Note: the PDK is modified. The flow below ran on IHP SG13G2 with a modified .lib file, in which the cells' delays, pin capacitances and power were randomly rescaled. The results are therefore not those of the original IHP SG13G2. The other PDK files (.lef, .gds, wire RC) are unchanged.

**src/rtl/cdb_arbiter_pkg.sv**
```systemverilog
// rtl/cdb_arbiter_pkg.sv - shared source indices, CDB entry type and defaults for the CDB arbiter
`ifndef CDB_ARBITER_TRUE_FALSE
`define CDB_ARBITER_TRUE_FALSE
`define TRUE  1'b1
`define FALSE 1'b0
`endif

package cdb_arbiter_pkg;

    // Write-stage source indices in arbitration order.
    localparam int SRC_ALU  = 0;
    localparam int SRC_MULT = 1;
    localparam int SRC_LB   = 2;
    localparam int SRC_ACU  = 3;

    localparam int NUM_SRC_DEF   = 4;
    localparam int ROB_IDX_W_DEF = 5;
    localparam int XLEN_DEF      = 32;
    localparam int SRC_W_DEF     = $clog2(NUM_SRC_DEF);

    typedef struct packed {
        logic [ROB_IDX_W_DEF-1:0] tag;
        logic [XLEN_DEF-1:0]      value;
        logic [SRC_W_DEF-1:0]     src;
    } cdb_entry_t;

endpackage

```
**src/rtl/cdb_arbiter_picker.sv**
```systemverilog
// rtl/cdb_arbiter_picker.sv - combinational round-robin priority picker
//
// Ports:
//   req        in   NUM_SRC   request vector
//   ptr        in   IDX_W     highest-priority index this cycle (must be < NUM_SRC)
//   grant      out  NUM_SRC   one-hot grant (zero when nothing requested)
//   grant_idx  out  IDX_W     index of the granted request
//   any_grant  out  1         at least one request present
module rr_priority_picker
    import cdb_arbiter_pkg::*;
#(
    parameter int NUM_SRC = NUM_SRC_DEF,
    parameter int IDX_W   = (NUM_SRC > 1) ? $clog2(NUM_SRC) : 1
) (
    input  logic [NUM_SRC-1:0] req,
    input  logic [IDX_W-1:0]   ptr,
    output logic [NUM_SRC-1:0] grant,
    output logic [IDX_W-1:0]   grant_idx,
    output logic               any_grant
);

    int idx;

    // Scan ptr, ptr+1, ... wrapping at NUM_SRC; the first requester found wins.
    always_comb begin
        grant     = '0;
        grant_idx = '0;
        any_grant = `FALSE;
        idx       = 0;
        for (int k = 0; k < NUM_SRC; k++) begin
            idx = int'(ptr) + k;
            if (idx >= NUM_SRC) begin
                idx = idx - NUM_SRC;
            end
            if (!any_grant && req[idx]) begin
                any_grant  = `TRUE;
                grant[idx] = 1'b1;
                grant_idx  = IDX_W'(idx);
            end
        end
    end

endmodule

```
**src/rtl/cdb_arbiter.sv**
```systemverilog
// rtl/cdb_arbiter.sv - round-robin arbiter of execute write stages onto the registered CDB
//
// Ports:
//   clock, reset     rising-edge clock, asynchronous active-high reset
//   squash           misprediction flush: blocks grants, empties the CDB register
//   src_valid        per-source result held in its write stage
//   src_tag          per-source ROB tag, source i at [i*ROB_IDX_W +: ROB_IDX_W]
//   src_value        per-source result, source i at [i*XLEN +: XLEN]
//   src_written      one-hot combinational grant pulse back to the write stages
//   cdb_ready        consumer accepts the current CDB entry
//   cdb_valid/tag/value/src   registered CDB entry
module cdb_arbiter
    import cdb_arbiter_pkg::*;
#(
    parameter int NUM_SRC   = NUM_SRC_DEF,
    parameter int ROB_IDX_W = ROB_IDX_W_DEF,
    parameter int XLEN      = XLEN_DEF,
    parameter int SRC_W     = (NUM_SRC > 1) ? $clog2(NUM_SRC) : 1
) (
    input  logic                         clock,
    input  logic                         reset,
    input  logic                         squash,
    input  logic [NUM_SRC-1:0]           src_valid,
    input  logic [NUM_SRC*ROB_IDX_W-1:0] src_tag,
    input  logic [NUM_SRC*XLEN-1:0]      src_value,
    output logic [NUM_SRC-1:0]           src_written,
    input  logic                         cdb_ready,
    output logic                         cdb_valid,
    output logic [ROB_IDX_W-1:0]         cdb_tag,
    output logic [XLEN-1:0]              cdb_value,
    output logic [SRC_W-1:0]             cdb_src
);

    logic [SRC_W-1:0]     rr_ptr;
    logic [SRC_W-1:0]     rr_ptr_next;
    logic [NUM_SRC-1:0]   pick_grant;
    logic [SRC_W-1:0]     pick_idx;
    logic                 pick_any;
    logic                 can_load;
    logic                 do_grant;
    logic [ROB_IDX_W-1:0] mux_tag;
    logic [XLEN-1:0]      mux_value;

    rr_priority_picker #(
        .NUM_SRC (NUM_SRC),
        .IDX_W   (SRC_W)
    ) u_picker (
        .req       (src_valid),
        .ptr       (rr_ptr),
        .grant     (pick_grant),
        .grant_idx (pick_idx),
        .any_grant (pick_any)
    );

    // The register can take a new entry when empty or when its current entry leaves.
    assign can_load = ~cdb_valid | cdb_ready;
    assign do_grant = can_load & ~squash & ~reset & pick_any;

    // Grant depends only on valid/ready/squash/pointer, never on tag or value.
    assign src_written = do_grant ? pick_grant : '0;

    assign mux_tag   = src_tag[int'(pick_idx)*ROB_IDX_W +: ROB_IDX_W];
    assign mux_value = src_value[int'(pick_idx)*XLEN +: XLEN];

    // Explicit wrap keeps the pointer inside [0, NUM_SRC) for non-power-of-2 counts.
    assign rr_ptr_next = (pick_idx == SRC_W'(NUM_SRC - 1)) ? '0 : pick_idx + 1'b1;

    always_ff @(posedge clock or posedge reset) begin
        if (reset) begin
            cdb_valid <= 1'b0;
            cdb_tag   <= '0;
            cdb_value <= '0;
            cdb_src   <= '0;
            rr_ptr    <= '0;
        end else if (squash) begin
            cdb_valid <= 1'b0;
        end else if (can_load) begin
            if (pick_any) begin
                cdb_valid <= 1'b1;
                cdb_tag   <= mux_tag;
                cdb_value <= mux_value;
                cdb_src   <= pick_idx;
                rr_ptr    <= rr_ptr_next;
            end else begin
                cdb_valid <= 1'b0;
            end
        end
    end

    a_written_onehot0 : assert property (@(posedge clock) disable iff (reset)
        $onehot0(src_written));
    a_written_needs_valid : assert property (@(posedge clock) disable iff (reset)
        (src_written & ~src_valid) == '0);

endmodule

```
**config.mk**
```make
export PLATFORM = ihp-sg13g2
export DESIGN_NAME = cdb_arbiter
export DESIGN_NICKNAME = d
export VERILOG_FILES = /design/src/rtl/cdb_arbiter_pkg.sv /design/src/rtl/cdb_arbiter_picker.sv /design/src/rtl/cdb_arbiter.sv
export SDC_FILE = /design/constraint.sdc
export NUM_CORES = 1
export LEC_CHECK = 0
export BUFFER_PORTS_ARGS = -buffer_cell sg13g2_buf_2
export CAP_MARGIN = 5
export CELL_PAD_IN_SITES_DETAIL_PLACEMENT = 1
export CELL_PAD_IN_SITES_GLOBAL_PLACEMENT = 2
export CORE_MARGIN = 24
export CORE_UTILIZATION = 30
export CTS_CLUSTER_DIAMETER = 50
export CTS_CLUSTER_SIZE = 7
export DETAILED_ROUTE_END_ITERATION = 8
export GPL_ROUTABILITY_DRIVEN = 0
export HOLD_SLACK_MARGIN = 0.06
export LIB_FILES = /design/modified/sg13g2_stdcell_typ_1p20V_25C.lib
export PLACE_DENSITY = 0.85
export SYNTH_ARGS = -nofsm -noshare
export SYNTH_HDL_FRONTEND = slang
export SYNTH_HIERARCHICAL = 1
export SYNTH_SLANG_ARGS = --single-unit
```
**constraint.sdc**
```tcl
create_clock -name clock -period 2.65 [get_ports clock]
set_input_delay 0.265 -clock clock [delete_from_list [all_inputs] [get_ports clock]]
set_output_delay 0.265 -clock clock [all_outputs]
set_load 0.05 [all_outputs]
```
**ihp-sg13g2_excerpts/config.mk**
```make
# Some lines of ihp-sg13g2/config.mk
# A value set with ?= is a default, which the design's own settings replace.
export DONT_USE_CELLS += \
sg13g2_lgcp_1 \
sg13g2_sighold \
sg13g2_slgcp_1 \
sg13g2_dfrbp_2
export IO_PLACER_V ?= Metal2
export IO_PLACER_H ?= Metal3
export MIN_ROUTING_LAYER    ?= Metal2
export MAX_ROUTING_LAYER    ?= Metal5
```
**ihp-sg13g2_excerpts/tech.lef**
```lef
# Some lines of ihp-sg13g2/lef/sg13g2_tech.lef
LAYER Metal1
  TYPE ROUTING ;
  DIRECTION HORIZONTAL ;
  PITCH 0.42 ;
  WIDTH 0.16 ;
END Metal1
LAYER Metal2
  TYPE ROUTING ;
  DIRECTION VERTICAL ;
  PITCH 0.48 ;
  WIDTH 0.20 ;
END Metal2
LAYER Metal3
  TYPE ROUTING ;
  DIRECTION HORIZONTAL ;
  PITCH 0.42 ;
  WIDTH 0.20 ;
END Metal3
LAYER Metal4
  TYPE ROUTING ;
  DIRECTION VERTICAL ;
  PITCH 0.48 ;
  WIDTH 0.20 ;
END Metal4
LAYER Metal5
  TYPE ROUTING ;
  DIRECTION HORIZONTAL ;
  PITCH 0.42 ;
  WIDTH 0.20 ;
END Metal5
# Some lines of ihp-sg13g2/lef/sg13g2_stdcell.lef
SITE CoreSite
  CLASS CORE ;
  SIZE 0.48 BY 3.78 ;
END CoreSite
```
**ihp-sg13g2_excerpts/setRC.tcl**
```tcl
# Some lines of ihp-sg13g2/setRC.tcl
# Resistance in kohm and capacitance in pF, per um of wire. Final timing uses extracted values instead.
set_layer_rc -layer Metal2 -resistance 2.53519E-03 -capacitance 1.69121E-04
set_layer_rc -layer Metal3 -resistance 1.54329E-03 -capacitance 1.82832E-04
set_layer_rc -layer Metal4 -resistance 6.31424E-04 -capacitance 1.66454E-04
set_layer_rc -layer Metal5 -resistance 6.84051E-04 -capacitance 8.57431E-05
set_wire_rc -signal -resistance 2.07259E-03 -capacitance 1.73072E-04
set_wire_rc -clock -resistance 2.48603E-03 -capacitance 1.44812E-04
```
**ihp-sg13g2_excerpts/modified/cells.lib**
```liberty
/* modified .lib: these are not the original PDK's values */
/* An excerpt, not the whole library; the values are the modified ones that the flow read. It holds,
   for a selection of cell families, the type with the most instances after synthesis (run 1). Some
   cells of the worst setup path after synthesis (run 1) are included. Delay tables are given for
   some arcs of that path, cut to the rows and columns near its slews and loads. Where several
   tables fit an arc's edges, the slowest sets its delay; tables that set no delay on this path are
   left out. The other tables are samples, cut to their first index points. Everything else is left
   out. */
/* /design/modified/sg13g2_stdcell_typ_1p20V_25C.lib (modified) */
library (sg13g2_stdcell_typ_1p20V_25C) {
  delay_model : table_lookup;
  capacitive_load_unit (1,pf);
  leakage_power_unit : "1pW";
  time_unit : "1ns";
  voltage_unit : "1V";
  input_threshold_pct_fall : 50;
  input_threshold_pct_rise : 50;
  nom_voltage : 1.2;
  output_threshold_pct_fall : 50;
  output_threshold_pct_rise : 50;
  slew_lower_threshold_pct_fall : 20;
  slew_lower_threshold_pct_rise : 20;
  slew_upper_threshold_pct_fall : 80;
  slew_upper_threshold_pct_rise : 80;
  power_lut_template (POWER_7x7ds1) {
    variable_1 : input_transition_time;
    variable_2 : total_output_net_capacitance;
  }
  lu_table_template (TIMING_DELAY_7x7ds1) {
    variable_1 : input_net_transition;
    variable_2 : total_output_net_capacitance;
  }
  power_lut_template (passive_POWER_7x1ds1) {
    variable_1 : input_transition_time;
  }
  cell (sg13g2_a21oi_1) {
    area : 9.072;
    cell_leakage_power : 248.415;
    pin (Y) {
      direction : "output";
      function : "!((A1*A2)+B1)";
    }
    pin (A1) {
      direction : "input";
      capacitance : 0.00449074;
    }
    pin (A2) {
      direction : "input";
      capacitance : 0.00454374;
    }
    pin (B1) {
      direction : "input";
      capacitance : 0.00428865;
    }
  }
  cell (sg13g2_a221oi_1) {
    area : 14.5152;
    pin (Y) {
      direction : "output";
      function : "!((A1*A2)+(B1*B2)+C1)";
      timing () {
        related_pin : "A2";
        timing_sense : negative_unate;
        timing_type : combinational;
        when : "(A1 * B1 * !B2 * !C1)";
        cell_rise (TIMING_DELAY_7x7ds1) {
          index_1 ("0.0186, 0.0966");
          index_2 ("0.001, 0.0234");
          values ( \
            "0.0984554, 0.264172", \
            "0.123577, 0.290336" \
          );
        }
      }
    }
    pin (A1) {
      direction : "input";
      capacitance : 0.00442016;
    }
    pin (A2) {
      direction : "input";
      capacitance : 0.00447368;
    }
    pin (B1) {
      direction : "input";
      capacitance : 0.00435755;
    }
    pin (B2) {
      direction : "input";
      capacitance : 0.00450068;
    }
    pin (C1) {
      direction : "input";
      capacitance : 0.00425529;
    }
  }
  cell (sg13g2_and2_1) {
    area : 9.072;
    cell_leakage_power : 324.76;
    pin (X) {
      direction : "output";
      function : "(A*B)";
      timing () {
        related_pin : "A";
        timing_sense : positive_unate;
        timing_type : combinational;
        cell_rise (TIMING_DELAY_7x7ds1) {
          index_1 ("0.0186, 0.0966");
          index_2 ("0.001, 0.0234, 0.039");
          values ( \
            "0.0583418, 0.118872, 0.157331", \
            "0.0866687, 0.148056, 0.186447" \
          );
        }
      }
    }
    pin (A) {
      direction : "input";
      capacitance : 0.00345788;
    }
    pin (B) {
      direction : "input";
      capacitance : 0.00344912;
    }
  }
  cell (sg13g2_buf_4) {
    area : 14.5152;
    pin (X) {
      direction : "output";
      function : "A";
      timing () {
        related_pin : "A";
        timing_sense : positive_unate;
        timing_type : combinational;
        cell_rise (TIMING_DELAY_7x7ds1) {
          index_1 ("0.0186, 0.0966, 0.174");
          index_2 ("0.001, 0.0936, 0.156");
          values ( \
            "0.0503125, 0.103995, 0.135251", \
            "0.079919, 0.134441, 0.165534", \
            "0.100869, 0.157147, 0.18812" \
          );
        }
      }
    }
    pin (A) {
      direction : "input";
      capacitance : 0.00496088;
    }
  }
  cell (sg13g2_buf_8) {
    area : 23.5872;
    cell_leakage_power : 962.839;
    pin (X) {
      direction : "output";
      function : "A";
      internal_power () {
        related_pin : "A";
        rise_power (POWER_7x7ds1) {
          index_1 ("0.0186, 0.0966");
          index_2 ("0.001, 0.1872, 0.312");
          values ( \
            "0.0483469, 0.0538762, 0.0541559", \
            "0.0473945, 0.0512206, 0.0525436" \
          );
        }
      }
    }
    pin (A) {
      direction : "input";
      capacitance : 0.0114781;
    }
  }
  cell (sg13g2_dfrbpq_1) {
    area : 48.9888;
    cell_leakage_power : 699.407;
    pin (Q) {
      direction : "output";
      function : "IQ";
      timing () {
        related_pin : "CLK";
        timing_sense : non_unate;
        timing_type : rising_edge;
        cell_rise (TIMING_DELAY_7x7ds1) {
          index_1 ("0.0186, 0.0966");
          index_2 ("0.0234, 0.039, 0.0648, 0.108");
          values ( \
            "0.257005, 0.307252, 0.390621, 0.529289", \
            "0.301254, 0.351635, 0.434589, 0.57335" \
          );
        }
      }
    }
    pin (CLK) {
      direction : "input";
      capacitance : 0.004293;
      internal_power () {
        rise_power (passive_POWER_7x1ds1) {
          index_1 ("0.0186, 0.0966");
          values ( \
            "0.00894791, 0.00863501" \
          );
        }
      }
    }
    pin (D) {
      direction : "input";
      capacitance : 0.00220041;
    }
    pin (RESET_B) {
      direction : "input";
      capacitance : 0.00788432;
    }
    ff (IQ,IQN) {
      clear : "RESET_B'";
      clocked_on : "CLK";
      next_state : "D";
    }
  }
  cell (sg13g2_inv_1) {
    area : 5.4432;
    cell_leakage_power : 103.955;
    pin (Y) {
      direction : "output";
      function : "!(A)";
      timing () {
        related_pin : "A";
        timing_sense : negative_unate;
        timing_type : combinational;
        cell_rise (TIMING_DELAY_7x7ds1) {
          index_1 ("0.0186, 0.0966, 0.174");
          index_2 ("0.001, 0.0234, 0.039");
          values ( \
            "0.0160405, 0.0662196, 0.0999469", \
            "0.0310701, 0.0993556, 0.134427", \
            "0.0385783, 0.125603, 0.164765" \
          );
        }
      }
    }
    pin (A) {
      direction : "input";
      capacitance : 0.00324022;
    }
  }
  cell (sg13g2_mux2_1) {
    area : 18.144;
    cell_leakage_power : 500.068;
    pin (X) {
      direction : "output";
      function : "(!S*A0)+(S*A1)";
      internal_power () {
        related_pin : "S";
        rise_power (POWER_7x7ds1) {
          index_1 ("0.0186, 0.0966");
          index_2 ("0.001, 0.0234, 0.039");
          values ( \
            "0.00662604, 0.00690388, 0.00692396", \
            "0.00655936, 0.00682311, 0.00686574" \
          );
        }
      }
    }
    pin (A0) {
      direction : "input";
      capacitance : 0.00300299;
    }
    pin (A1) {
      direction : "input";
      capacitance : 0.00311538;
    }
    pin (S) {
      direction : "input";
      capacitance : 0.00545433;
    }
  }
  cell (sg13g2_mux4_1) {
    area : 38.1024;
    pin (X) {
      direction : "output";
      function : "(A0*(!S0*!S1))+(A1*(S0*!S1))+(A2*(!S0*S1))+(A3*(S0*S1))";
      timing () {
        related_pin : "S0";
        timing_sense : negative_unate;
        timing_type : combinational;
        when : "(A2 * !A3 * S1)";
        cell_fall (TIMING_DELAY_7x7ds1) {
          index_1 ("0.0186, 0.0966, 0.174");
          index_2 ("0.001, 0.0234");
          values ( \
            "0.179248, 0.253717", \
            "0.215674, 0.290013", \
            "0.23891, 0.313168" \
          );
        }
      }
    }
    pin (A0) {
      direction : "input";
      capacitance : 0.00300499;
    }
    pin (A1) {
      direction : "input";
      capacitance : 0.00298052;
    }
    pin (A2) {
      direction : "input";
      capacitance : 0.00300353;
    }
    pin (A3) {
      direction : "input";
      capacitance : 0.00307023;
    }
    pin (S0) {
      direction : "input";
      capacitance : 0.00890868;
    }
    pin (S1) {
      direction : "input";
      capacitance : 0.00541949;
    }
  }
  cell (sg13g2_nand2_2) {
    area : 10.8864;
    pin (Y) {
      direction : "output";
      function : "!(A*B)";
      timing () {
        related_pin : "A";
        timing_sense : negative_unate;
        timing_type : combinational;
        cell_fall (TIMING_DELAY_7x7ds1) {
          index_1 ("0.0186, 0.0966");
          index_2 ("0.001, 0.0468");
          values ( \
            "0.0294245, 0.136196", \
            "0.0515841, 0.180078" \
          );
        }
      }
    }
    pin (A) {
      direction : "input";
      capacitance : 0.00782827;
    }
    pin (B) {
      direction : "input";
      capacitance : 0.00799838;
    }
  }
  cell (sg13g2_nand2b_1) {
    area : 9.072;
    cell_leakage_power : 271.384;
    pin (Y) {
      direction : "output";
      function : "!(!A_N*B)";
    }
    pin (A_N) {
      direction : "input";
      capacitance : 0.00313905;
    }
    pin (B) {
      direction : "input";
      capacitance : 0.00423552;
    }
  }
  cell (sg13g2_nor2_1) {
    area : 7.2576;
    cell_leakage_power : 132.678;
    pin (Y) {
      direction : "output";
      function : "!(A+B)";
      timing () {
        related_pin : "A";
        timing_sense : negative_unate;
        timing_type : combinational;
        cell_rise (TIMING_DELAY_7x7ds1) {
          index_1 ("0.0186, 0.0966");
          index_2 ("0.001, 0.0234");
          values ( \
            "0.0272661, 0.112396", \
            "0.0426469, 0.132626" \
          );
        }
      }
    }
    pin (A) {
      direction : "input";
      capacitance : 0.0040441;
    }
    pin (B) {
      direction : "input";
      capacitance : 0.00388235;
    }
  }
  cell (sg13g2_o21ai_1) {
    area : 9.072;
    cell_leakage_power : 306.469;
    pin (Y) {
      direction : "output";
      function : "!((A1+A2)*B1)";
      timing () {
        related_pin : "A1";
        timing_sense : negative_unate;
        timing_type : combinational;
        cell_rise (TIMING_DELAY_7x7ds1) {
          index_1 ("0.0186, 0.0966, 0.174");
          index_2 ("0.001, 0.0234, 0.039");
          values ( \
            "0.0541416, 0.181138, 0.268097", \
            "0.0772321, 0.207386, 0.294574", \
            "0.092246, 0.22985, 0.317357" \
          );
        }
      }
    }
    pin (A1) {
      direction : "input";
      capacitance : 0.00350641;
    }
    pin (A2) {
      direction : "input";
      capacitance : 0.00347422;
    }
    pin (B1) {
      direction : "input";
      capacitance : 0.00333802;
    }
  }
  cell (sg13g2_or2_2) {
    area : 10.8864;
    cell_leakage_power : 450.559;
    pin (X) {
      direction : "output";
      function : "(A+B)";
      timing () {
        related_pin : "B";
        timing_sense : positive_unate;
        timing_type : combinational;
        cell_rise (TIMING_DELAY_7x7ds1) {
          index_1 ("0.174, 0.3294");
          index_2 ("0.001, 0.0468, 0.078");
          values ( \
            "0.155447, 0.245282, 0.297964", \
            "0.201039, 0.296299, 0.348677" \
          );
        }
      }
    }
    pin (A) {
      direction : "input";
      capacitance : 0.00319292;
    }
    pin (B) {
      direction : "input";
      capacitance : 0.00296872;
    }
  }
  cell (sg13g2_xor2_1) {
    area : 14.5152;
    cell_leakage_power : 264.288;
    pin (X) {
      direction : "output";
      function : "(A^B)";
      timing () {
        related_pin : "A";
        timing_sense : non_unate;
        timing_type : combinational;
        cell_rise (TIMING_DELAY_7x7ds1) {
          index_1 ("0.0186, 0.0966");
          index_2 ("0.001, 0.0234, 0.039");
          values ( \
            "0.0675351, 0.219267, 0.323188", \
            "0.100441, 0.257332, 0.361591" \
          );
        }
      }
    }
    pin (A) {
      direction : "input";
      capacitance : 0.0063198;
    }
    pin (B) {
      direction : "input";
      capacitance : 0.00564917;
    }
  }
}
```
(results with the modified .lib)
## After elaboration in Yosys (flattened, before gate mapping)

Index checks and enable logic that the tools add are counted.

| storage, ports and cells | value |
|---|---|
| register bits | 42 |
| input bits | 156 |
| output and inout bits | 44 |
| logic and storage cells | 92 |

| operators by class | value |
|---|---|
| $add $sub $neg | 8 |
| multiply operators | 1 |
| order comparisons | 12 |
| eq/ne operators | 1 |
| shift-type cells | 2 |
| mux-type cells | 41 |
| bitwise logic cells | 10 |
| reduce and logical (&&, ||, !) cells | 12 |

Operator list:

| operator | number |
|---|---|
| $ge A32 B1 Y1 const B | 4 |
| $lt A32 B4 Y1 const B | 4 |
| $mux W32 | 4 |
| $shiftx A128 B8 Y32 | 1 |
| $ge A32 B4 Y1 const B | 3 |
| $sub A32 B4 Y32 const B | 3 |
| $mux W4 | 5 |
| $shiftx A20 B6 Y5 | 1 |
| $mux W1 | 19 |
| $or A4 B4 Y4 | 3 |
| $mux W2 | 5 |
| $bmux W1 S2 | 4 |
| $demux W1 S2 | 4 |
| $logic_and A1 B1 Y1 | 7 |
| $add A2 B2 Y3 const B | 2 |
| $mul A2 B3 Y5 const B | 1 |
| $sub A2 B3 Y4 const B | 1 |
| $add A2 B1 Y3 const B | 1 |
| $and A1 B1 Y1 | 3 |
| $ge A2 B3 Y1 const B | 1 |
| $logic_not A1 Y1 | 3 |
| $not A1 Y1 | 3 |
| $reduce_and A3 Y1 | 1 |
| $add A2 B1 Y2 const B | 1 |
| 3 further kinds | 3 |

## Longest topological paths before layout

Gate-level depths: netlist (run 1).

| logic depth | value |
|---|---|
| depth after elaboration | 18 |
| gate-level depth with buffers | 7 |
| gate-level depth less buffers | 5 |

## By module

Netlist (run 1), hierarchy kept.

Modules (own cells, without submodules):

| module | instances | cells an instance | area an instance (µm²) | sequential area each (µm²) |
|---|---|---|---|---|
| cdb_arbiter | 1 | 146 | 4543.3 | 2057.5 |
| rr_priority_picker | 1 | 32 | 281.2 | 0.0 |

## Worst setup path before layout (run 1)

No wires, ideal clock.

| path | value |
|---|---|
| kind | register -> register |
| from | register rr_ptr[1] |
| to | register cdb_value[10] |
| library setup time | 143 ps |
| arrival | 1213 ps |
| data required time | 2507 ps |
| slack | 1294 ps |
| stages on the path, launching flop included | 8 |
| path buffers | 2 |
| period minus slack after synthesis | 1356 ps |
| cells stage by stage | dfrbpq_1 -> or2_2 -> nand2_2 -> a221oi_1 -> buf_4 -> buf_4 -> mux4_1 -> mux2_1 |

| on the way | value |
|---|---|
| word-level cells in the longest chain between the ends | 16 |
| elaborated cells between the ends (all ways) | 43 |
| those cells by class | add/sub: 7; order compare: 4; shift: 1; mux: 24; reduce/logical: 7 |

RTL lines:

| item | line | source |
|---|---|---|
| from (decl) | cdb_arbiter.sv:34 | `logic [SRC_W-1:0] rr_ptr;` |
| from (signal assigned) | cdb_arbiter.sv:83 | `rr_ptr <= rr_ptr_next;` |
| parallel branches: the longest is 14 deep, another holds $sub A32 B4 Y32 | - |  |
| $mux W2 (*) | cdb_arbiter_picker.sv:35 | `if (!any_grant && req[idx]) begin` |
| via pick_idx[0] | cdb_arbiter.sv:37 | `logic [SRC_W-1:0] pick_idx;` |
| $shiftx A128 B8 Y32 (*) | cdb_arbiter.sv:63 | `assign mux_value = src_value[int'(pick_idx)*XLEN +: XLEN];` |
| to (signal assigned) | cdb_arbiter.sv:81 | `cdb_value <= mux_value;` |
| to (decl) | cdb_arbiter.sv:30 | `output logic [XLEN-1:0] cdb_value,` |

Mark *: on every way through the listed nets, which the timed path passes. The select of a mux whose other input is x is not followed.
A chain may end at the register's enable or synchronous reset.

## Worst setup path after layout (run 1)

| path | value |
|---|---|
| from | register rr_ptr[0] |
| to | register cdb_value[4] |

The elaborated chain is that of the path after synthesis.

## Use of the excerpt's cells after synthesis (run 1)

Cells by type:

| cell type | number | area of all instances (µm²) |
|---|---|---|
| dfrbpq_1 | 42 | 2057.5 |
| mux2_1 | 40 | 725.8 |
| mux4_1 | 37 | 1409.8 |
| inv_1 | 8 | 43.5 |
| o21ai_1 | 7 | 63.5 |
| buf_8 | 5 | 117.9 |
| a21oi_1 | 5 | 45.4 |
| nor2_1 | 5 | 36.3 |
| buf_4 | 4 | 58.1 |
| and2_1 | 4 | 36.3 |
| nand2b_1 | 3 | 27.2 |
| a221oi_1 | 2 | 29.0 |
| xor2_1 | 1 | 14.5 |
| nand2_2 | 1 | 10.9 |
| or2_2 | 1 | 10.9 |
| other types (10) | 13 | 137.9 |
| total | 178 | 4824.5 |

## Slew, load and delay along the worst setup path after synthesis (run 1)

No wires, ideal clock.

| launch | value |
|---|---|
| kind | register -> register |
| clock arrival at the launching flip-flop | 0.0000 ns |

Arc by arc:

| cell type | pins | edge in and out | slew at the input (ns) | fanout | output load (pF) | cell delay (ns) | arrival at the output (ns) |
|---|---|---|---|---|---|---|---|
| dfrbpq_1 | CLK->Q | rise->rise | 0.0000 | 11 | 0.0408 | 0.3023 | 0.3023 |
| or2_2 | B->X | rise->rise | 0.2002 | 3 | 0.0158 | 0.1925 | 0.4949 |
| nand2_2 | A->Y | rise->fall | 0.0628 | 1 | 0.0044 | 0.0508 | 0.5457 |
| a221oi_1 | A2->Y | fall->rise | 0.0362 | 1 | 0.0052 | 0.1350 | 0.6807 |
| buf_4 | A->X | rise->rise | 0.1113 | 4 | 0.0272 | 0.0994 | 0.7801 |
| buf_4 | A->X | rise->rise | 0.0336 | 10 | 0.1062 | 0.1162 | 0.8963 |
| mux4_1 | S0->X | rise->fall | 0.0849 | 1 | 0.0031 | 0.2171 | 1.1134 |
| mux2_1 | A1->X | fall->fall | 0.0357 | 1 | 0.0022 | 0.0994 | 1.2127 |

| end of the path | value |
|---|---|
| arrival | 1.2127 ns |
| data required time | 2.5068 ns |
| slack | 1.2940 ns |

(results with the modified .lib)
==> results of run 1 <==
-- cells in the mapped netlist --
master     n  area share [%]
o21ai_1    7             1.3
a221oi_1   2            0.60
nand2_1    1            0.15
buf_8      5             2.4
nor2b_2    1            0.26
nand2b_1   3            0.56
buf_4      4             1.2
nor2_1     5            0.75
mux2_1    40              15
buf_1      2            0.30
or2_2      1            0.23
mux2_2     1            0.41
nor2b_1    2            0.38
a21oi_1    5            0.94
a22oi_1    1            0.22
and2_1     4            0.75
nand2_2    1            0.23
xor2_1     1            0.30
nand3_1    1            0.19
nor4_1     1            0.23
buf_2      2            0.38
nor3_2     1            0.34
dfrbpq_1  42              43
inv_1      8            0.90
mux4_1    37              29
-- stage by stage --
step	util [%]	hold slack, ns	instance area, sq um	cells
after floorplan	-	0.3198	4824	178
after global placement	43.12	0.3411	6610	390
after detailed placement	43.12	0.3410	6610	390
after CTS	44.54	0.1948	6828	405
after global routing	44.54	0.1873	6828	405
final	44.54	0.2085	6828	405
-- logic make-up after synthesis --
family	share of synthesized area, %
buffers and inverters	5.228
multiplexers	44.68
flip-flops	42.65
AO/OA/AOI/OAI	3.083
AND/OR/NAND/NOR	4.062
XOR/XNOR	0.3009
-- critical path, delay by kind of cell, from the launching register on --
kind / cells / cell delay [ns]
AOI/OAI and AO/OA: 1 / 0.17
buffers and inverters: 2 / 0.50
DFF: 1 / 0.30
muxes: 2 / 0.39
and+or+nand+nor: 2 / 0.25
-- layout make-up --
| type | instances | area (sq um) |
|---|---|---|
| Inverter | 8 | 43.55 |
| Clock buffer | 15 | 217.7 |
| Timing Repair Buffer | 225 | 1994 |
| Fill cell | 1031 | 8500 |
| Multi-Input combinational cell | 115 | 2515 |
| Sequential cell | 42 | 2058 |
-- sequential cells by signal (all words and copies together), names as in the netlist --
register	cells
rr_ptr	2
cdb_tag	5
cdb_src	2
cdb_value	32
cdb_valid	1
-- metal layers --
layer / GRT usage, % / vias to the layer above / share of wire [%]
Metal5: 0 / - / 0
Metal3: 11.67 / 10 / 48
Metal1: - / 1222 / -
Metal4: 0 / 0 / 0.23
Metal2: 16.01 / 1015 / 52
-- where the power goes --
| part | internal, uW | total (uW) | switching, uW |
|---|---|---|---|
| clock | 272 | 472 | 199 |
| combinational | 751 | 1720 | 973 |
| sequential | 1030 | 1160 | 123 |
-- worst paths after layout --
check | cells past startpoint | endpoint
min reg2reg | 1 | cdb_tag[3]
max reg2reg | 7 | cdb_value[4]
max | 7 | cdb_value[4]
min | 2 | cdb_valid
min in group asynchronous | 2 | cdb_value[3]
max in group asynchronous | 4 | cdb_value[20]
==> summary.txt, run 1 <==
Run status
  – Status: complete, no violations

STA
  – Worst Tran Pin Value: 0.3014 ns
  – Setup TNS Final: 0 ns
  – Achievable frequency: 571.2 MHz
  – RSZ-0062 raised after global routing: false
  – Clock Skew: 0.002968 ns
  – Pins Over Slew Limit: 0
  – Max-fanout violation count: 0
  – Final min period: 1.751 ns
  – Setup violators final: 0
  – Worst Slack Setup Final: 0.8992 ns
  – Max_slew headroom: 87.98%
  – Tcrit/Tclk final: 66.07%
  – Final hold vios: 0

Synthesis
  – Syn avg cell area: 27.10 sq um
  – Mapped Area: 4824 sq um
  – Distinct cells, synth: 25
  – Synth Instances: 178
  – YS warnings: 4
  – Syn_nets: 334
  – Synthesized flop and latch total: 42
  – Register area share after synthesis: 42.65%

Layout
  – Most frequent cells in the layout: buf_2 (199), dfrbpq_1 (42), mux2_1 (40)
  – Final #Nets: 557
  – Commonest non-fill, non-tap cell in the layout: buf_2
  – Antenna cells: 0
  – Area added between synthesis and finish: 41.52%
  – Share of cells above drive strength 1: 54.07%

Clocking
  – CTS tree: built
  – CTS clk-pin slew, worst paths: 0.04 ns
  – Root buf cell: buf_4
  – Post-CTS sizing: 0
  – Cts bufs inserted: 9
  – Post-CTS Setup Bufs: 0
  – Clock Tree Buf Depth: 2
  – Later-pin clock latency in the skew report: 0.17 ns
  – Clock Sinks: 42
  – Cts-stage hold buffer count: 0
  – # H-tree levels: 3

Worst setup path
  – Critical Path Start: rr_ptr[0]
  – R2r setup slk: 0.90 ns
  – Worst Path Max Fanout: 8
  – CP cell instances: or2_2 > nand2_2 > a221oi_1 > buf_1 > buf_1 > mux4_1 > mux2_1
  – Top cell by count, worst path: buf_1
  – CP arrival: 1.79 ns
  – Critical Path End Type: flop
  – Reg2reg start: rr_ptr[0]
  – Critical path class: flop to flop
  – CP peak stage delay: 0.30 ns
  – Worst path slowest cell: dfrbpq_1
  – Startpoint Class: flop
  – Req. time, crit path: 2.69 ns

Hold path
  – Worst hold path type: primary input to flop
  – HP Start: squash

Pwr
  – PwrDens: 490.9 nW/um^2
  – LEAKAGE: 1.087 uW
  – Tot Pwr: 3351 uW
  – Peak VDD IR: 4.641 mV

Detailed routing
  – Total wire length: 15,780 um
  – DR WL/cell: 38.97 um
  – Wire length on Metal3: 7542 um
  – Drt first-iter violations: 94
  – DRC viols: 0
  – DRT antenna net count: 0
  – Total number of vias: 2,247
  – Metal4 WL: 36 um
  – Drt pass-1 iters: 4
  – DR vias/cell: 5.548
  – WL Metal2: 8204 um

GRT
  – Initial antenna violation count: 0
  – GRT overflow: 0
  – Tot GR Track Use: 6.810%
  – First-pass GRT wire length: 22,280 um
  – Vias in the first global route: 2,683
  – Largest net degree at the start of global routing: 9

Floorplan
  – Die Height: 174.8 um
  – Die area: 30,560 sq um
  – Die width: 174.8 um
  – Initial Util: 31.47%
  – Tapcells: 0
  – Core Footprint: 15,330 sq um
  – FP Rows: 32
  – IO Pins: 200

Place
  – PortBufs: 199
  – Placed wire-length estimate: 13,940 um
  – Pre-CTS WS: 0.8812 ns

Run
  – Max cap viols: 0
Note: power is estimated with default switching activity, not from simulation.
==> inputs of run 2 (changes only) <==
Settings changed: CORE_UTILIZATION 30 to 28, PLACE_DENSITY 0.85 to 0.8.
Clock period 2.65 ns to 1.75 ns, I/O delays scaled along.
(results with the modified .lib)
==> run 2 against run 1 <==
Effect of this change:
- worst hold slack worse by 0.096 ns
- core utilization is 3.7 points lower
- sequential cell count is the same
- register-to-register slack worse by 0.72 ns
- via count grew 0.49%
- global-route usage down 0.31 points
- fmax is 12% higher
- non-clock buffer count is 4 higher
- sequential share of layout area is 0.24 points lower
- sequential power up 51%
- largest power group unchanged
==> summary.txt, run 2 (same netlist as run 1, synthesis figures left out) <==
GRT
  – First-pass GRT wire length: 22,020 um (was 22,280 um)
  – GRT overflow: 0 (unchanged)
  – Vias in the first global route: 2,729 (was 2,683)
  – Largest net degree at the start of global routing: 9 (unchanged)
  – Initial antenna violation count: 0 (unchanged)
  – Tot GR Track Use: 6.495% (was 6.810%)

Detailed routing
  – Wire length on Metal3: 7029 um (was 7542 um)
  – Total number of vias: 2,258 (was 2,247)
  – Total wire length: 15,800 um (was 15,780 um)
  – Metal4 WL: 103 um (was 36 um)
  – WL Metal2: 8663 um (was 8204 um)
  – DRC viols: 0 (unchanged)
  – DRT antenna net count: 0 (unchanged)
  – DR vias/cell: 5.521 (was 5.548)
  – Drt first-iter violations: 58 (was 94)
  – Drt pass-1 iters: 4 (unchanged)
  – DR WL/cell: 38.62 um (was 38.97 um)

Floorplan
  – Die area: 32,140 sq um (was 30,560 sq um)
  – Initial Util: 28.65% (was 31.47%)
  – Die Height: 179.3 um (was 174.8 um)
  – FP Rows: 34 (was 32)
  – IO Pins: 200 (unchanged)
  – Core Footprint: 16,840 sq um (was 15,330 sq um)
  – Die width: 179.3 um (was 174.8 um)
  – Tapcells: 0 (unchanged)

STA
  – Final hold vios: 0 (unchanged)
  – Setup TNS Final: 0 ns (unchanged)
  – Setup violators final: 0 (unchanged)
  – Worst Tran Pin Value: 0.2483 ns (was 0.3014 ns)
  – Pins Over Slew Limit: 0 (unchanged)
  – Tcrit/Tclk final: 89.51% (was 66.07%)
  – RSZ-0062 raised after global routing: false (unchanged)
  – Max_slew headroom: 90.10% (was 87.98%)
  – Achievable frequency: 638.4 MHz (was 571.2 MHz)
  – Worst Slack Setup Final: 0.1835 ns (was 0.8992 ns)
  – Final min period: 1.566 ns (was 1.751 ns)
  – Hold Slack: 0.1121 ns (was 0.2085 ns)
  – Max-fanout violation count: 0 (unchanged)
  – Clock Skew: 0.004293 ns (was 0.002968 ns)

Pwr
  – Switching share of total power: 38.50% (was 38.66%)
  – Reg power frac: 34.3% (was 34.5%)
  – Combinational power share: 51.6% (was 51.4%)
  – LEAKAGE: 1.283 uW (was 1.087 uW)
  – Int Power: 3134 uW (was 2055 uW)
  – Clk pwr share: 14.1% (about the same)
  – PwrDens: 740.8 nW/um^2 (was 490.9 nW/um^2)
  – Sw Pwr: 1963 uW (was 1296 uW)
  – Peak VDD IR: 8.260 mV (was 4.641 mV)

Layout
  – Final #Nets: 561 (was 557)
  – Antenna cells: 0 (unchanged)
  – Biggest register: cdb_value (unchanged)
  – Share of cells above drive strength 1: 55.50% (was 54.07%)
  – Top Registers: cdb_value x32, cdb_tag x5 (unchanged)
  – Most frequent cells in the layout: buf_2 (205), dfrbpq_1 (42), mux2_1 (40) (was buf_2 (199), dfrbpq_1 (42), mux2_1 (40))
  – Max reg flops: 32 (unchanged)
  – Commonest non-fill, non-tap cell in the layout: buf_2 (unchanged)
  – Area added between synthesis and finish: 42.65% (was 41.52%)

Hold path
  – Worst hold path type: primary input to flop (unchanged)
  – HP Start: squash (unchanged)
  – Hold Path Cell Cnt: 2 (unchanged)

Clocking
  – Post-CTS Setup Bufs: 0 (unchanged)
  – Root buf cell: buf_4 (unchanged)
  – Later-pin clock latency in the skew report: 0.17 ns (about the same)
  – Cts bufs inserted: 9 (unchanged)
  – CTS clk-pin slew, worst paths: 0.04 ns (about the same)
  – Clock Sinks: 42 (unchanged)
  – Cts-stage hold buffer count: 0 (unchanged)
  – Post-CTS sizing: 0 (unchanged)
  – CTS tree: built (unchanged)
  – # H-tree levels: 3 (unchanged)
  – Clock Tree Buf Depth: 2 (unchanged)

Place
  – Pre-CTS WS: 0.1578 ns (was 0.8812 ns)
  – PortBufs: 199 (unchanged)
  – Placed wire-length estimate: 13,870 um (was 13,940 um)

Run
  – Max cap viols: 0 (unchanged)

Worst setup path
  – Reg2reg path depth: 8 (was 7)
  – CP peak stage delay: 0.30 ns (about the same)
  – Reg2reg start: rr_ptr[0] (unchanged)
  – Critical Path Start: rr_ptr[0] (unchanged)
  – CP arrival: 1.60 ns (was 1.79 ns)
  – Worst Path Max Fanout: 8 (unchanged)
  – Startpoint Class: flop (unchanged)
  – Crit path buffers/inverters: 3 (was 2)
  – Critical path class: flop to flop (unchanged)
  – CP cell instances: or2_2 > nand2_2 > a221oi_1 > buf_4 > buf_2 > buf_1 > mux4_1 > mux2_1 (was or2_2 > nand2_2 > a221oi_1 > buf_1 > buf_1 > mux4_1 > mux2_1)
  – Worst path slowest cell: dfrbpq_1 (unchanged)
  – Delay-heaviest family, CP: buffers and inverters (unchanged)
  – Critical path depth in cells: 8 (was 7)
  – Critical Path End Type: flop (unchanged)
  – Req. time, crit path: 1.79 ns (was 2.69 ns)

Run status
  – Status: complete, no violations (unchanged)
run 2: cell types whose count changed in the layout (fill, tap and decap cells not counted), sizes merged:
cell	before	now
buf	240	244
run 2: metal layers:
layer	vias to the layer above	share of wire (%)	track usage, %
Metal2	1019	55	16.13
Metal5	-	0	0
Metal4	0	0.65	0
Metal1	1229	-	-
Metal3	10	44	10.48
run 2: stage by stage:
step / instances / power, uW / utilization (%) / instance area [sq um]
2_1_floorplan: 178 / 3584 / - / 4824
4_1_cts: 409 / 5164 / 40.86 / 6882
5_1_grt: 409 / 5349 / 40.86 / 6882
3_5_place_dp: 394 / 4431 / 39.57 / 6664
6_report: 409 / 5098 / 40.86 / 6882
3_3_place_gp: 394 / 4394 / 39.57 / 6664
run 2: path summary, 6_finish.rpt:
check / slack (ns) / end
worst max-delay path: 0.18 / cdb_value[29]
worst min-delay path: 0.11 / cdb_valid
worst max register to register: 0.18 / cdb_value[29]
worst min register to register: 0.35 / cdb_value[29]
max in group asynchronous: 1.02 / cdb_tag[3]
min in group asynchronous: 0.41 / cdb_value[12]
run 2: layout make-up:
class / count / area (sq um)
Clock buffer: 15 / 217.7
Fill cell: 1141 / 9959
Inverter: 8 / 43.55
Multi-Input combinational cell: 115 / 2515
Sequential cell: 42 / 2058
Timing Repair Buffer: 229 / 2048
run 2: power groups by stage:
stage | registers, uW | clock network (uW) | logic [uW]
after detailed placement | 1760 | 0 | 2670
after global placement | 1750 | 0 | 2640
final | 1750 | 721 | 2630
after global routing | 1800 | 782 | 2770
after CTS | 1760 | 740 | 2660
after floorplan | 2460 | 0 | 1130
==> inputs of run 3 (changes only) <==
Settings changed: PLACE_DENSITY 0.8 to not set, PLACE_DENSITY_LB_ADDON set to 0.1, SKIP_CTS_REPAIR_TIMING set to 1.
(results with the modified .lib)
==> run 3 against run 2 <==
Effect of this change:
- clock power increased by 0.6%
- sequential power about the same
- via count increased by 1.7%
- largest cell class unchanged
==> summary.txt, run 3 (same netlist as run 1, synthesis figures left out) <==
Worst setup path
  – Critical Path End Type: flop (unchanged)
  – Critical path class: flop to flop (unchanged)
  – Startpoint Class: flop (unchanged)
  – CP arrival: 1.57 ns (was 1.60 ns)
  – Worst Path Max Fanout: 7 (was 8)
  – Req. time, crit path: 1.79 ns (about the same)

Detailed routing
  – Drt pass-1 iters: 4 (unchanged)
  – DRT antenna net count: 0 (unchanged)
  – DR vias/cell: 5.630 (was 5.521)
  – Metal4 WL: 78 um (was 103 um)
  – DRC viols: 0 (unchanged)
  – Total wire length: 15,750 um (was 15,800 um)
  – WL Metal2: 8432 um (was 8663 um)
  – DR WL/cell: 38.59 um (was 38.62 um)
  – Drt first-iter violations: 81 (was 58)
  – Wire length on Metal3: 7235 um (was 7029 um)
  – Total number of vias: 2,297 (was 2,258)

Clocking
  – # H-tree levels: 3 (unchanged)
  – Clock Sinks: 42 (unchanged)
  – Root buf cell: buf_4 (unchanged)
  – CTS tree: built (unchanged)
  – Clock Tree Buf Depth: 2 (unchanged)
  – Cts bufs inserted: 9 (unchanged)
  – Later-pin clock latency in the skew report: 0.17 ns (about the same)
  – CTS clk-pin slew, worst paths: 0.04 ns (about the same)

GRT
  – Vias in the first global route: 2,684 (was 2,729)
  – Largest net degree at the start of global routing: 9 (unchanged)
  – Initial antenna violation count: 0 (unchanged)
  – First-pass GRT wire length: 21,640 um (was 22,020 um)
  – GRT overflow: 0 (unchanged)
  – Tot GR Track Use: 6.436% (was 6.495%)

Layout
  – Top Registers: cdb_value x32, cdb_tag x5 (unchanged)
  – Final #Nets: 560 (was 561)
  – Commonest non-fill, non-tap cell in the layout: buf_2 (unchanged)
  – Area added between synthesis and finish: 42.20% (was 42.65%)
  – Max reg flops: 32 (unchanged)
  – Share of cells above drive strength 1: 55.15% (was 55.50%)
  – Antenna cells: 0 (unchanged)
  – Biggest register: cdb_value (unchanged)
  – Post-route insts no fill: 408 (was 409)
  – Most frequent cells in the layout: buf_2 (205), dfrbpq_1 (42), mux2_1 (40) (unchanged)

Pwr
  – PwrDens: 741.5 nW/um^2 (was 740.8 nW/um^2)
  – Clk pwr share: 14.2% (was 14.1%)
  – Switching share of total power: 38.50% (about the same)
  – Int Power: 3127 uW (was 3134 uW)
  – Peak VDD IR: 9.361 mV (was 8.260 mV)
  – LEAKAGE: 1.284 uW (was 1.283 uW)
  – Sw Pwr: 1959 uW (was 1963 uW)
  – Reg power frac: 34.2% (was 34.3%)
  – Combinational power share: 51.6% (about the same)

Place
  – Placed wire-length estimate: 13,760 um (was 13,870 um)
  – Inst Count DP: 393 (was 394)
  – PortBufs: 199 (unchanged)

STA
  – Max_slew headroom: 89.21% (was 90.10%)
  – Setup TNS Final: 0 ns (unchanged)
  – Final hold vios: 0 (unchanged)
  – Tcrit/Tclk final: 87.46% (was 89.51%)
  – Max-fanout violation count: 0 (unchanged)
  – Achievable frequency: 653.3 MHz (was 638.4 MHz)
  – Clock Skew: 0.003977 ns (was 0.004293 ns)
  – RSZ-0062 raised after global routing: false (unchanged)
  – Pins Over Slew Limit: 0 (unchanged)
  – Setup violators final: 0 (unchanged)
  – Worst Tran Pin Value: 0.2704 ns (was 0.2483 ns)
  – Final min period: 1.531 ns (was 1.566 ns)

Run
  – Max cap viols: 0 (unchanged)

Floorplan
  – Die width: 179.3 um (unchanged)
  – Initial Util: 28.65% (unchanged)
  – FP Rows: 34 (unchanged)
  – Die area: 32,140 sq um (unchanged)
  – Tapcells: 0 (unchanged)
  – IO Pins: 200 (unchanged)
  – Die Height: 179.3 um (unchanged)
  – Core Footprint: 16,840 sq um (unchanged)

Hold path
  – Worst hold path type: primary input to flop (unchanged)

Run status
  – Status: complete, no violations (unchanged)
## run 3: changes by cell type in the layout (fill, tap and decap cells not counted), sizes merged
cell	previous run	this run
buf	244	243
## run 3: critical path, stage by stage, from the launching register on
cell and delay (ns):
dfrbpq_1 0.25, buf_1 0.11, nand2b_1 0.09, nand2_2 0.07, a221oi_1 0.13, buf_2 0.12
buf_1 0.22, mux4_1 0.27, mux2_2 0.12
## run 3: layer usage
metal   track usage (%)  part of all wire, %  up-vias
Metal1                -                    -     1230
Metal2            15.62                   54     1054
Metal3            10.66                   46       13
Metal4                0                 0.50        0
Metal5                0                    0        -
## run 3: power groups by stage
stage | Clock, uW | Sequential (uW) | Combinational (uW)
3_3_place_gp | 0 | 1750 | 2670
6_report | 725 | 1740 | 2620
2_1_floorplan | 0 | 2460 | 1130
3_5_place_dp | 0 | 1750 | 2680
5_1_grt | 784 | 1790 | 2780
4_1_cts | 745 | 1750 | 2670
## run 3: final timing paths
kind / slack [ns] / depth (start not counted) / start / endpoint
setup / recovery: 0.22 / 8 / rr_ptr[1] / cdb_value[28]
hold / removal: 0.12 / 2 / squash / cdb_valid
setup reg to reg: 0.22 / 8 / rr_ptr[1] / cdb_value[28]
hold reg to reg: 0.35 / 1 / cdb_tag[3] / cdb_tag[3]
max in group asynchronous: 0.99 / 4 / reset / cdb_value[19]
min in group asynchronous: 0.31 / 2 / reset / cdb_src[1]
## run 3: through the flow
| stage | utilization, % | setup WS [ns] | area [sq um] | total power, uW | hold slack, ns |
|---|---|---|---|---|---|
| floorplan | - | 0.3940 | 4824 | 3584 | 0.2298 |
| global placement | 39.44 | 0.2363 | 6643 | 4421 | 0.2940 |
| detailed placement | 39.44 | 0.2123 | 6643 | 4427 | 0.3000 |
| CTS | 40.73 | 0.2066 | 6860 | 5165 | 0.1095 |
| global route | 40.73 | 0.1249 | 6860 | 5357 | 0.1039 |
| finish | 40.73 | 0.2194 | 6860 | 5087 | 0.1177 |
## run 3: layout make-up
type	instances	area [sq um]
multi-input combinational	115	2515
fill	1161	9981
sequential	42	2058
clock buffer	15	217.7
timing repair buffer	228	2027
inverter	8	43.55
